File: config.mk
export PLATFORM = asap7
export DESIGN_NAME = s7_display_rx
export DESIGN_NICKNAME = d
export VERILOG_FILES = /design/src/rtl/s7_display_rx.sv
export SDC_FILE = /design/constraint.sdc
export NUM_CORES = 1
export LEC_CHECK = 0
export BUFFER_PORTS_ARGS = -buffer_cell BUFx2_ASAP7_75t_R
export CORE_ASPECT_RATIO = 0.5
export CORE_MARGIN = 2
export CORE_UTILIZATION = 40
export CORNER = TC
export DETAILED_ROUTE_END_ITERATION = 12
export SLEW_MARGIN = 20
export SYNTH_ARGS = -nofsm -noshare
export SYNTH_HDL_FRONTEND = slang
export SYNTH_SLANG_ARGS = --single-unit
File: constraint.sdc
# times in ps, capacitances in fF
create_clock -name i_clk -period 390 [get_ports i_clk]
set_input_delay 19.5 -clock i_clk [delete_from_list [all_inputs] [get_ports i_clk]]
set_output_delay 19.5 -clock i_clk [all_outputs]
set_load 5 [all_outputs]
File: src/rtl/s7_display_rx.sv
// Receiver for a multiplexed 7-segment bus: rebuilds per-digit 4-bit codes and publishes whole frames.
// Optional saturating error counter with clear input: define S7_DISPLAY_RX_ERR_CNT_EN.
module s7_display_rx #(
   parameter int DISPLAYS_NUM     = 4,
   parameter int STABLE_CLK_COUNT = 3
) (
   input  logic                      i_clk,
   input  logic                      i_rst,
   input  logic [6:0]                i_segments,
   input  logic [DISPLAYS_NUM-1:0]   i_segments_sel,
`ifdef S7_DISPLAY_RX_ERR_CNT_EN
   input  logic                      i_err_clr,
   output logic [7:0]                o_err_count,
`endif
   output logic [DISPLAYS_NUM*4-1:0] o_bcd_data,
   output logic                      o_valid,
   output logic                      o_err
);

   localparam int         IW     = DISPLAYS_NUM + 7;
   localparam logic [7:0] STABLE = 8'(STABLE_CLK_COUNT);

   logic [IW-1:0]             in_now;
   logic [IW-1:0]             prev_reg;
   logic [7:0]                cnt_reg;
   logic [7:0]                cnt_next;
   logic [DISPLAYS_NUM*4-1:0] shadow_reg;
   logic [DISPLAYS_NUM*4-1:0] shadow_next;
   logic [DISPLAYS_NUM-1:0]   mask_reg;
   logic [DISPLAYS_NUM-1:0]   mask_next;
   logic [DISPLAYS_NUM-1:0]   hit;
   logic                      match;
   logic                      capture;
   logic                      sel_any;
   logic                      sel_multi;
   logic                      one_hot;
   logic [4:0]                seg_dec;
   logic                      seg_ok;
   logic [3:0]                code;
   logic                      store;
   logic                      err_next;
   logic                      frame_done;

   // Returns {valid, code}; anything outside the 16 glyphs is rejected.
   function automatic logic [4:0] decode(input logic [6:0] s);
      case (s)
         7'h3F:   decode = 5'h10;
         7'h06:   decode = 5'h11;
         7'h5B:   decode = 5'h12;
         7'h4F:   decode = 5'h13;
         7'h66:   decode = 5'h14;
         7'h6D:   decode = 5'h15;
         7'h7D:   decode = 5'h16;
         7'h07:   decode = 5'h17;
         7'h7F:   decode = 5'h18;
         7'h6F:   decode = 5'h19;
         7'h77:   decode = 5'h1A;
         7'h7C:   decode = 5'h1B;
         7'h39:   decode = 5'h1C;
         7'h5E:   decode = 5'h1D;
         7'h79:   decode = 5'h1E;
         7'h71:   decode = 5'h1F;
         default: decode = 5'h00;
      endcase
   endfunction

   assign in_now = {i_segments_sel, i_segments};
   assign match  = (in_now == prev_reg);

   always_comb begin
      cnt_next = cnt_reg;
      if (!match)
         cnt_next = 8'd0;
      else if (cnt_reg != STABLE)
         cnt_next = cnt_reg + 8'd1;
   end

   // The counter saturates, so reaching STABLE happens only once per dwell.
   assign capture    = match && (cnt_reg == STABLE - 8'd1);
   assign sel_any    = |i_segments_sel;
   assign sel_multi  = (i_segments_sel & (i_segments_sel - 1'b1)) != '0;
   assign one_hot    = sel_any && !sel_multi;
   assign seg_dec    = decode(i_segments);
   assign seg_ok     = seg_dec[4];
   assign code       = seg_dec[3:0];
   assign store      = capture && one_hot && seg_ok;
   assign err_next   = capture && (sel_multi || (one_hot && !seg_ok));
   assign frame_done = &mask_reg;

   generate
      for (genvar gi = 0; gi < DISPLAYS_NUM; gi++) begin : g_digit
         assign hit[gi]               = store && i_segments_sel[gi];
         assign mask_next[gi]         = hit[gi] || (mask_reg[gi] && !frame_done);
         assign shadow_next[gi*4 +: 4] = hit[gi] ? code : shadow_reg[gi*4 +: 4];
      end
   endgenerate

   always_ff @(posedge i_clk) begin
      if (i_rst) begin
         prev_reg   <= '0;
         cnt_reg    <= 8'd0;
         shadow_reg <= '0;
         mask_reg   <= '0;
         o_bcd_data <= '0;
         o_valid    <= 1'b0;
         o_err      <= 1'b0;
      end else begin
         prev_reg   <= in_now;
         cnt_reg    <= cnt_next;
         shadow_reg <= shadow_next;
         mask_reg   <= mask_next;
         o_valid    <= frame_done;
         o_err      <= err_next;
         // shadow_reg already holds the digit captured in the previous cycle
         if (frame_done)
            o_bcd_data <= shadow_reg;
      end
   end

`ifdef S7_DISPLAY_RX_ERR_CNT_EN
   logic [7:0] err_count_reg;

   always_ff @(posedge i_clk) begin
      if (i_rst)
         err_count_reg <= 8'd0;
      else if (i_err_clr)
         err_count_reg <= 8'd0;
      else if (err_next && (err_count_reg != 8'hFF))
         err_count_reg <= err_count_reg + 8'd1;
   end

   assign o_err_count = err_count_reg;
`endif

endmodule
# [Yosys cells after proc, flatten, opt, wreduce, memory -nomap -nowiden]
# Index checks and enable logic that the tools add are counted.
[word_totals] reg_bits=57 elab_cells=60 output_inout_bits=18 mem_bits_ro=0 n_memories=0 latchBits=0 input_bits=13 ramBits=0
[op_classes] bitwise=2 reduce_logical=26 eq_ne=19 multipliers=0 addsub=2 magnitude_cmp=0 div=0 shifts=0 mux=1
[op_table] cell="7-bit equality test (second input constant)" n=12
[op_table] cell="5-bit one-hot mux with 16 select lines" n=1
[op_table] cell="7-bit by 3-bit equality test with 1-bit output (second input constant)" n=2
[op_table] cell="7-bit by 6-bit equality test with 1-bit output (second input constant)" n=2
[op_table] cell="1-bit logical AND" n=14
[op_table] cell="11-bit equality test" n=1
[op_table] cell="8-bit by 1-bit adder with 8-bit output (second input constant)" n=1
[op_table] cell="8-bit by 2-bit equality test with 1-bit output (second input constant)" n=1
[op_table] cell="8-bit by 2-bit inequality test with 1-bit output (second input constant)" n=1
[op_table] cell="1-bit logical OR" n=5
[op_table] cell="4-bit bitwise AND" n=1
[op_table] cell="4-bit AND reduction" n=1
[op_table] cell="4-bit nonzero test" n=1
[op_table] cell="4-bit OR reduction" n=1
[op_table] cell="4-bit by 1-bit subtractor with 4-bit output (second input constant)" n=1
[op_table] cell="1-bit logical NOT" n=3
[op_table] cell="2-bit OR reduction" n=1
[op_table] cell="1-bit NOT" n=1

# [Logic depth before layout (Yosys ltp)]
# Gate-level depths: netlist of run 1.
[depth] ltp_word=9 depth_mapped=9

# [Least setup slack after synthesis of run 1]
# Ideal clock, no wire load.
[synth_timing] kind="register to register" startpoint="register prev_reg[5]" endpoint="register shadow_reg[0]" setup_slack_ps=109.8 arrival_ps=274.6 required_ps=384.3 setup_time_ps=5.7 synth_period_minus_slack_ps=280.2 stages_incl_launch_ff=9 path_cell_list="DFFHQNx1 XNOR2x2 OR4x1 OR3x2 NOR3x2 OA211x2 BUFx6f NOR3x1 AO21x2"
[synth_between] elab_chain_len=5
[synth_lines] item="from (decl)" line="24" rtl="logic [IW-1:0] prev_reg;"
[synth_lines] item="from (signal assigned)" line="108" rtl="prev_reg <= in_now;"
[synth_lines] item="11-bit equality test" line="68" rtl="assign match = (in_now == prev_reg);"
[synth_lines] item="1-bit logical AND" line="79" rtl="assign capture = match && (cnt_reg == STABLE - 8'd1);"
[synth_lines] item="1-bit logical AND (2 in a row)" line="86" rtl="assign store = capture && one_hot && seg_ok;"
[synth_lines] item="1-bit logical AND" line="92" rtl="assign hit[gi] = store && i_segments_sel[gi];"
[synth_lines] item="to (signal assigned)" line="110" rtl="shadow_reg <= shadow_next;"
[synth_lines] item="to (decl)" line="27" rtl="logic [DISPLAYS_NUM*4-1:0] shadow_reg;"
# No other way between the ends.
# A chain may end at the register's enable or synchronous reset.

# [Worst setup path in the final report of run 1]
[layout_timing] startpoint="register prev_reg[5]" endpoint="register shadow_reg[8]"
# Same word-level chain as after synthesis.

==> results of run 1 <==
==> power groups by stage <==
stage	sequential, mW	combinational, mW	clock, mW
2_1_floorplan	0.181	0.0258	0
3_3_place_gp	0.181	0.0269	0
3_5_place_dp	0.181	0.0272	0
4_1_cts	0.174	0.0288	0.157
5_1_grt	0.174	0.0304	0.163
6_report	0.174	0.0291	0.154
==> critical path: cells and delay by family (launching register included) <==
kind,cells,cell delay (ps)
and+or+nand+nor,4,127
AOI/OAI and AO/OA,2,78
xor gates and xnor gates,1,37
DFF,1,54
==> metrics by stage <==
stage / util / setup WS, ps / hold WS [ps] / cells / area (µm²)
finish: 0.461 / 86.7 / 9.50 / 406 / 46.9
global route: 0.461 / 79.5 / 6.13 / 406 / 46.9
CTS: 0.460 / 86.9 / 0.888 / 404 / 46.7
detailed placement: 0.434 / 78.9 / 59.1 / 379 / 44.1
global placement: 0.434 / 80.9 / 58.5 / 379 / 44.1
floorplan: - / 110 / 44.9 / 318 / 42.5
==> routing by layer <==
layer  share of wire  global-route usage  vias up
M1                 -                   -     1129
M2              0.42              0.0966     1463
M3              0.47              0.0820      126
M4             0.072              0.0214       32
M5             0.036              0.0171        0
M6                 0                   0        0
M7                 0                   0        -
==> cells in the final DEF (no fill, tap or decap), types with 2 or more instances in the layout <==
cell      count
AND2x2       14
AND3x1       11
AND4x1        7
AO21x1        8
AO21x2       12
AOI21x1       3
BUFx2        41
BUFx4         9
BUFx4f        4
DFFHQNx1     57
INVx1        38
INVx2         3
NAND2x1      26
NOR2x1       10
NOR3x1       13
OA211x2      25
OA21x2       11
OAI21x1       3
OR2x2         4
OR3x1        11
OR3x2         2
OR4x1        11
OR5x1         3
XNOR2x1       7
XNOR2x2       6
==> worst max path at each step <==
stage | startpoint | cells after the start | to | slack [ps]
floorplan | prev_reg[5] | 8 | shadow_reg[0] | 110
global placement | i_segments[1] | 8 | shadow_reg[8] | 81
detailed placement | i_segments[1] | 8 | shadow_reg[8] | 79
CTS | prev_reg[5] | 7 | shadow_reg[8] | 87
global route | prev_reg[5] | 7 | shadow_reg[8] | 80
finish | prev_reg[5] | 7 | shadow_reg[8] | 87
==> cell type report <==
type                    instances  area [µm²]
clock buffers                  14        1.82
clock inverters                 2       0.175
fillers                       498        54.7
inverters                      41        1.84
multi-input cells             197        21.7
flip-flops and latches         57        16.6
well taps                      52        1.52
repair buffers                 43        3.22
==> cells by family (layout without fill, tap and decap cells) <==
group,Yosys count,count (layout),share of synthesized area
AND/OR/NAND/NOR,118,118,0.288
AO/OA/AOI/OAI,65,65,0.167
buffers and inverters,64,100,0.0988
flip-flops,57,57,0.391
XOR/XNOR,14,14,0.0552
==> flow_summary.toml, run 1 <==
[floorplan]
floorplan.die_area_um2 = 210
die-height_um = 11.3
initial_utilization = 0.418
core_um2 = 102
io-pin-count = 31
floorplan_die_width_um = 18.6
std_cell_rows = 26

[power]
power_frac_seq = 0.487
switching_power_summed_over_all_nets_mw = 0.0839
total_power_mw = 0.358
pwr_density_cell_mw_per_mm2 = 7630
power.ir.vdd_worst_mv = 1.74
pwr-share-clk = 0.431
netSwitchingFraction = 0.235
cell_internal_pwr_mw = 0.274
static-leakage-power_nw = 43.8
share_comb_of_total_power = 0.081

[routing]
wire_per_inst_um = 1.78
antenna_left = 0
detailroute.wirelength.m3_um = 337
post_route_m2_wirelength_um = 307
detail_route.iter0.violations = 140
detailed_route_drc_error_count = 0
dr_total_vias = 2750
postRouteWirelength_um = 723
via_per_inst = 6.77
wl_m4_um = 52
drt_first_pass_iters = 4

[yosys]
synthTopCellsByCount = "DFFHQNx1 (57), INVx1 (38), NAND2x1 (26), OA211x2 (25), AND2x2 (14)"
ys_dominant_reg_cell = "DFFHQNx1"
synth.area.top_cells = "DFFHQNx1 (39%), OA211x2 (6.9%), NAND2x1 (5.4%)"
post_synth_inst_count = 318
post-synth-top-area-cell = "DFFHQNx1"
number_of_register_bits_inferred_by_synthesis = 57
most_numerous_cell_in_the_yosys_netlist = "DFFHQNx1"
synthesis.area_per_instance_um2 = 0.134
synth.cell_area_um2 = 42.5
netlist.area_leader.share = 0.391
number_of_warnings_printed_during_yosys_synthesis = 1
synth_fp_nets = 331
asyncSetResetFlopFracSynth = 0
synth.yosys.seq_area_share = 0.391
synth_cell_types = 37

[run]
cap_viol_max_count = 0

[final_layout]
syn2layout_area_growth_pct = 10.3
antenna-diode-count = 0
post_route_cells_drive_above_1_share = 0.398
design.final.nets = 362

[clock_network]
ctsRootBufferMaster = "BUFx4"
cts_tree = "built"
clk-insertion-delay-late_ps = 62
clk_transition_reported_paths_ps = 20
clock_path_buffers = 2
ctsHtreeMaxLevel = 3
cts_buffers = 9
cts_setup_buffers = 0
cts.repair.resized = 0
cts_hold_buffers = 9
tritoncts_sink_count = 57

[sta]
maxClockFrequency_mhz = 3300
slew_violations = 0
hold_viol = 0
worst-slew-pin-transition_ps = 170
relSlewSlack = 0.470
fin_crit_sh = 0.778
setup_repair_after_global_routing_missed_its_margin = "no"
clock_skew_ps = 3.74
finalSetupViolCount = 0
totalNegativeSetupSlack_ps = 0
fin_crit_ps = 303

[grt]
grt_overflow = 0
grt_pass1_vias = 2579
maximum_number_of_pins_on_one_net_before_global_route_repair = 29
grt_pass1_wl_mm = 1.18
grt_usage = 0.0445

[critical_path]
critPathMaxStageDelay_ps = 54
cp.required_ps = 447
rr_worst_depth = 7
path_class = "register to register"
critical-path-slowest-cell = "DFFHQNx1"
r2r-start = "prev_reg[5]"
crit_path_start_kind = "register"
regToRegSetupSlack_ps = 87
worstPathCellList = "XNOR2x2 -> OR4x1 -> OR3x2 -> NOR3x2 -> OA211x2 -> NOR3x1 -> AO21x2"
endpoint_kind = "register"
timing.critical_path.arrival_ps = 361
path_max_fanout = 9
rr_endpoint = "shadow_reg[8]"

[hold_path]
min_path_cells = 3
worstHoldStart = "i_segments_sel[3]"
holdCritPathClass = "primary input to register"
hold-path-endpoint = "prev_reg[10]"

[placement]
dp_hpwl_um = 548
io_buffer_count = 30
place.gp.congestion = 0.546

[outcome]
run_status = "finished clean"
No activity file was read; power rests on OpenSTA's default activity.
==> run 2: changes to the inputs <==
--- a/config.mk
+++ b/config.mk
@@ -5,6 +5,7 @@
 export SDC_FILE = /design/constraint.sdc
 export NUM_CORES = 1
 export LEC_CHECK = 0
+export ABC_AREA = 1
 export BUFFER_PORTS_ARGS = -buffer_cell BUFx2_ASAP7_75t_R
 export CORE_ASPECT_RATIO = 0.5
 export CORE_MARGIN = 2
==> constraint.sdc (replaced) <==
# times in ps, capacitances in fF
create_clock -name i_clk -period 270 [get_ports i_clk]
set_input_delay 13.5 -clock i_clk [delete_from_list [all_inputs] [get_ports i_clk]]
set_output_delay 13.5 -clock i_clk [all_outputs]
set_load 5 [all_outputs]
==> flow_summary.toml, run 2 <==
[power]
pwr-share-clk = 0.385
static-leakage-power_nw = 51.8
total_power_mw = 0.511
power_frac_seq = 0.492
power.ir.vdd_worst_mv = 2.51
netSwitchingFraction = 0.272
cell_internal_pwr_mw = 0.372
switching_power_summed_over_all_nets_mw = 0.139
pwr_density_cell_mw_per_mm2 = 9250
share_comb_of_total_power = 0.123

[floorplan]
core_um2 = 118
std_cell_rows = 28
die-height_um = 11.9
initial_utilization = 0.418
io-pin-count = 31
floorplan_die_width_um = 19.7
floorplan.die_area_um2 = 234

[yosys]
yosys.area_share.xor_xnor = 0.0520
synth_simple_gate_area_share = 0.316
ys_dominant_reg_cell = "DFFHQNx1"
netlist.area_leader.share = 0.337
synth.area.top_cells = "DFFHQNx1 (34%), NAND3x1 (7.2%), OA21x2 (6.8%)"
synthTopCellsByCount = "INVx1 (59), DFFHQNx1 (57), NOR2x1 (36), NAND2x1 (35), OA21x2 (33)"
synth_comb_area_leader = "simple AND/OR/NAND/NOR gates"
synth_adder_area_share = 0
asyncSetResetFlopFracSynth = 0
post-synth-top-area-cell = "DFFHQNx1"
number_of_warnings_printed_during_yosys_synthesis = 1
synth.yosys.seq_area_share = 0.337
synth_compound_area_frac = 0.180
number_of_register_bits_inferred_by_synthesis = 57
most_numerous_cell_in_the_yosys_netlist = "INVx1"
synth_cell_types = 31
synth_fp_nets = 398
synth.cell_area_um2 = 49.3
synthesis.area_per_instance_um2 = 0.128
post_synth_inst_count = 385

[routing]
antenna_left = 0
drt_first_pass_iters = 3
detailroute.wirelength.m3_um = 323
post_route_m2_wirelength_um = 405
postRouteWirelength_um = 801
dr_total_vias = 2933
wire_per_inst_um = 1.61
via_per_inst = 5.88
detailed_route_drc_error_count = 0
detail_route.iter0.violations = 56
wl_m4_um = 56
top_layer = "M5"

[final_layout]
syn2layout_area_growth_pct = 12.1
final_cell_mix = "INVx1 (59), DFFHQNx1 (57), BUFx2 (40)"
post_route_cells_drive_above_1_share = 0.391
layout.cells.most_common = "INVx1"
antenna-diode-count = 0
num-fill-cells = 657
multi_input_area_um2 = 27.0
layout.cell_area.non_filler_um2 = 55.3
fin_util = 0.468
design.final.nets = 451
area.sequential_um2 = 16.6

[critical_path]
r2r-start = "prev_reg[5]"
crit_path_start_kind = "register"
rr_worst_depth = 10
endpoint_kind = "register"
rr_endpoint = "shadow_reg[12]"
regToRegSetupSlack_ps = 12
timing.critical_path.arrival_ps = 304
path_max_fanout = 8
path_class = "register to register"
cp.required_ps = 316

[placement]
dp_hpwl_um = 639
io_buffer_count = 30
place.gp.congestion = 0.549
placed_area_um2 = 52.9

[clock_network]
cts.repair.resized = 0
clk_transition_reported_paths_ps = 21
clock_path_buffers = 2
cts_buffers = 9
ctsRootBufferMaster = "BUFx4"
clk-insertion-delay-late_ps = 62
cts_tree = "built"
ctsHtreeMaxLevel = 3
tritoncts_sink_count = 57

[sta]
clock_skew_ps = 3.86
hold_slack_ps = 2.09
fin_crit_ps = 258
slew_violations = 0
finalSetupViolCount = 0
totalNegativeSetupSlack_ps = 0
fin_crit_sh = 0.955
setup_repair_after_global_routing_missed_its_margin = "no"
maxClockFrequency_mhz = 3880
worst-slew-pin-transition_ps = 146
hold_viol = 0
relSlewSlack = 0.543

[grt]
grt_usage = 0.0449
grt_pass1_vias = 2789
grt_overflow = 0
grt_pass1_wl_mm = 1.34
maximum_number_of_pins_on_one_net_before_global_route_repair = 21

[outcome]
run_status = "finished clean"

[run]
cap_viol_max_count = 0

[hold_path]
min_path_cells = 3
worstHoldStart = "i_rst"
holdCritPathClass = "primary input to register"
hold-path-endpoint = "o_err"
## run 2: cell count changes in the layout (fill, tap and decap cells not counted), moves of 15 or more
cell	previous run	this run
NAND3x1	1	22
AOI21x1	3	21
NOR2x1	10	36
BUFx3	1	18
OA21x2	11	33
OAI21x1	3	18
INVx1	38	59
OA211x2	25	2
## run 2: critical path: stages (launching register included)
cell      delay (ps)
DFFHQNx1          53
XNOR2x2           32
NOR2x1            16
INVx1             13
NOR2x1            13
NAND2x1           22
NOR3x1            22
NAND2x2           20
BUFx6f            24
OAI21x1           12
AOI21x1           12
## run 2: final cells by class
| class | count | area share |
|---|---|---|
| clock buffer | 13 | 0.0259 |
| clock inverter | 3 | 0.00475 |
| inverter | 71 | 0.0601 |
| multi-input combinational | 238 | 0.489 |
| sequential | 57 | 0.301 |
| tap | 56 | 0.0295 |
| timing repair buffer | 61 | 0.0905 |
## run 2: worst max-delay path by stage
stage                             start             end  cells past startpoint
after floorplan             prev_reg[3]   shadow_reg[0]                      9
after global placement    i_segments[1]   shadow_reg[1]                     13
after detailed placement  i_segments[1]   shadow_reg[8]                     13
after CTS                   prev_reg[5]  shadow_reg[12]                     10
after global routing        prev_reg[5]   shadow_reg[8]                     10
final                       prev_reg[5]  shadow_reg[12]                     10
## run 2: power by group through the flow
stage          clock network [mW]  logic [mW]  registers, mW
2_1_floorplan                   0      0.0514          0.261
3_3_place_gp                    0      0.0615          0.262
3_5_place_dp                    0      0.0614          0.262
4_1_cts                     0.201      0.0637          0.251
5_1_grt                     0.209      0.0663          0.251
6_report                    0.197      0.0630          0.251
## run 2: metrics by stage
stage	std cells	setup slack, ps
2_1_floorplan	385	7.90
4_1_cts	499	12.0
6_report	499	12.0
5_1_grt	499	1.19
3_3_place_gp	474	0.167
3_5_place_dp	474	-1.56
## run 2: timing repair
item	in CTS	in global routing
hold buffers	9	0
setup buffers	0	0
hold endpoints to repair	8	0
## run 2: kinds of logic (layout without fill, tap and decap cells)
logic type / Yosys count / after routing
and+or+nand+nor: 142 / 142
buffers and inverters: 90 / 148
AOI/OAI and AO/OA: 80 / 80
DFF: 57 / 57
xor gates and xnor gates: 16 / 16
## run 2: per-layer routing
metal / vias to the layer above / track usage
M2: 1531 / 0.116
M4: 18 / 0.0183
M5: 0 / 0.0119
M1: 1302 / -
M6: 0 / 0
M7: - / 0
M3: 82 / 0.0730
==> run 3: changes to the inputs <==
--- a/config.mk
+++ b/config.mk
@@ -7,7 +7,6 @@
 export LEC_CHECK = 0
 export ABC_AREA = 1
 export BUFFER_PORTS_ARGS = -buffer_cell BUFx2_ASAP7_75t_R
-export CORE_ASPECT_RATIO = 0.5
 export CORE_MARGIN = 2
 export CORE_UTILIZATION = 40
 export CORNER = TC
==> flow_summary.toml, run 3 (same netlist as run 2, synthesis figures left out) <==
[outcome]
run_status = "finished clean"

[clock_network]
clk_transition_reported_paths_ps = 21
clk-insertion-delay-late_ps = 61
ctsHtreeMaxLevel = 3
ctsRootBufferMaster = "BUFx4"
cts_buffers = 9
cts_tree = "built"
tritoncts_sink_count = 57
clock_path_buffers = 2

[sta]
relSlewSlack = 0.549
finalSetupViolCount = 0
setup_repair_after_global_routing_missed_its_margin = "no"
fin_crit_ps = 256
hold_slack_ps = 3.59
maxClockFrequency_mhz = 3900
worst-slew-pin-transition_ps = 144
clock_skew_ps = 4.04
totalNegativeSetupSlack_ps = 0
slew_violations = 0
hold_viol = 0
fin_crit_sh = 0.949

[final_layout]
num-fill-cells = 630
final_cell_mix = "INVx1 (59), DFFHQNx1 (57), BUFx2 (41)"
post_route_cells_drive_above_1_share = 0.397
finish.cell_count_without_fillers = 526
syn2layout_area_growth_pct = 15.4
design.final.nets = 455
antenna-diode-count = 0
layout.cells.most_common = "INVx1"

[routing]
antenna_left = 0
wire_per_inst_um = 1.47
detailed_route_drc_error_count = 0
drt_first_pass_iters = 3
via_per_inst = 5.64
detail_route.iter0.violations = 62
postRouteWirelength_um = 773
dr_total_vias = 2968

[power]
cell_internal_pwr_mw = 0.433
pwr_density_cell_mw_per_mm2 = 10000
switching_power_summed_over_all_nets_mw = 0.137
static-leakage-power_nw = 53.6
netSwitchingFraction = 0.240
pwr-share-clk = 0.447
power_frac_seq = 0.441
share_comb_of_total_power = 0.111
power.ir.vdd_worst_mv = 5.21

[grt]
grt_usage = 0.0443
grt_pass1_vias = 2903
grt_pass1_wl_mm = 1.33
grt_overflow = 0
maximum_number_of_pins_on_one_net_before_global_route_repair = 32

[run]
cap_viol_max_count = 0

[placement]
place.gp.congestion = 0.550
io_buffer_count = 30
placedCellCount = 499
dp_hpwl_um = 616

[floorplan]
initial_utilization = 0.415
core_um2 = 119
floorplan_die_width_um = 15.1
floorplan.die_area_um2 = 228
die-height_um = 15.1
io-pin-count = 31
std_cell_rows = 40

[hold_path]
worstHoldStart = "i_segments[4]"
holdCritPathClass = "primary input to register"

[critical_path]
path_class = "register to register"
cp.required_ps = 314
path_max_fanout = 8
crit_path_start_kind = "register"
worstSetupStartpoint = "prev_reg[9]"
r2r-start = "prev_reg[9]"
endpoint_kind = "register"
timing.critical_path.arrival_ps = 301
==> run 3: cell types whose count changed in the layout (fill, tap and decap cells not counted) <==
| cell | before | now |
|---|---|---|
| BUFx2 | 40 | 41 |
| NOR2x2 | 8 | 9 |
| NOR2x1 | 36 | 35 |
| INVx6 | 1 | 0 |
| BUFx3 | 18 | 20 |
| BUFx4f | 2 | 1 |
| BUFx24 | 0 | 2 |
==> run 3: cell type report <==
class / count / area, µm² / area share
inverter: 71 / 3.32 / 0.0584
clock inverter: 2 / 0.146 / 0.00256
sequential: 57 / 16.6 / 0.292
timing repair buffer: 65 / 5.32 / 0.0935
tap: 80 / 2.33 / 0.0410
clock buffer: 13 / 2.11 / 0.0371
multi-input combinational: 238 / 27.1 / 0.475
==> run 3: final timing paths <==
path / to / slack (ps) / depth (start not counted)
min: prev_reg[4] / 4 / 4
max: shadow_reg[3] / 14 / 10
max reg2reg: shadow_reg[3] / 14 / 10
min reg2reg: shadow_reg[4] / 63 / 3
==> run 3: critical path: stages, from the launching register on <==
cell,delay (ps)
DFFHQNx1,53
XNOR2x2,34
NOR2x2,14
NAND2x1,14
NOR2x1,13
NAND2x1,19
NOR3x1,22
NAND2x2,20
BUFx6f,24
OAI21x1,12
AOI21x1,12
==> run 3: per-stage QoR <==
stage | total power, mW | area [µm²] | setup slack (ps) | utilization
floorplan | 0.313 | 49.3 | 7.90 | -
global placement | 0.322 | 53.7 | 3.15 | 0.451
detailed placement | 0.323 | 53.7 | 2.46 | 0.451
CTS | 0.575 | 56.8 | 8.01 | 0.477
global route | 0.587 | 56.9 | 1.73 | 0.478
finish | 0.570 | 56.9 | 13.9 | 0.478
==> run 3: metal layers <==
| layer | global-route usage | wire, µm |
|---|---|---|
| M7 | 0 | 0 |
| M6 | 0 | 0 |
| M5 | 0.0149 | 24 |
| M4 | 0.0187 | 40 |
| M3 | 0.0870 | 372 |
| M2 | 0.0952 | 337 |
==> run 3: power groups by stage <==
stage | combinational, mW | clock (mW) | sequential (mW)
6_report | 0.0635 | 0.255 | 0.252
3_3_place_gp | 0.0608 | 0 | 0.262
4_1_cts | 0.0638 | 0.259 | 0.252
5_1_grt | 0.0669 | 0.268 | 0.251
3_5_place_dp | 0.0609 | 0 | 0.262
2_1_floorplan | 0.0514 | 0 | 0.261
==> run 3: repair_timing <==
action / 4_1_cts / 5_1_grt
setup buffers: 0 / 1
resized for setup: 0 / 1
hold buffers: 11 / 0
endpoints found under the hold margin: 7 / 0
endpoints found under the setup margin: 0 / 8
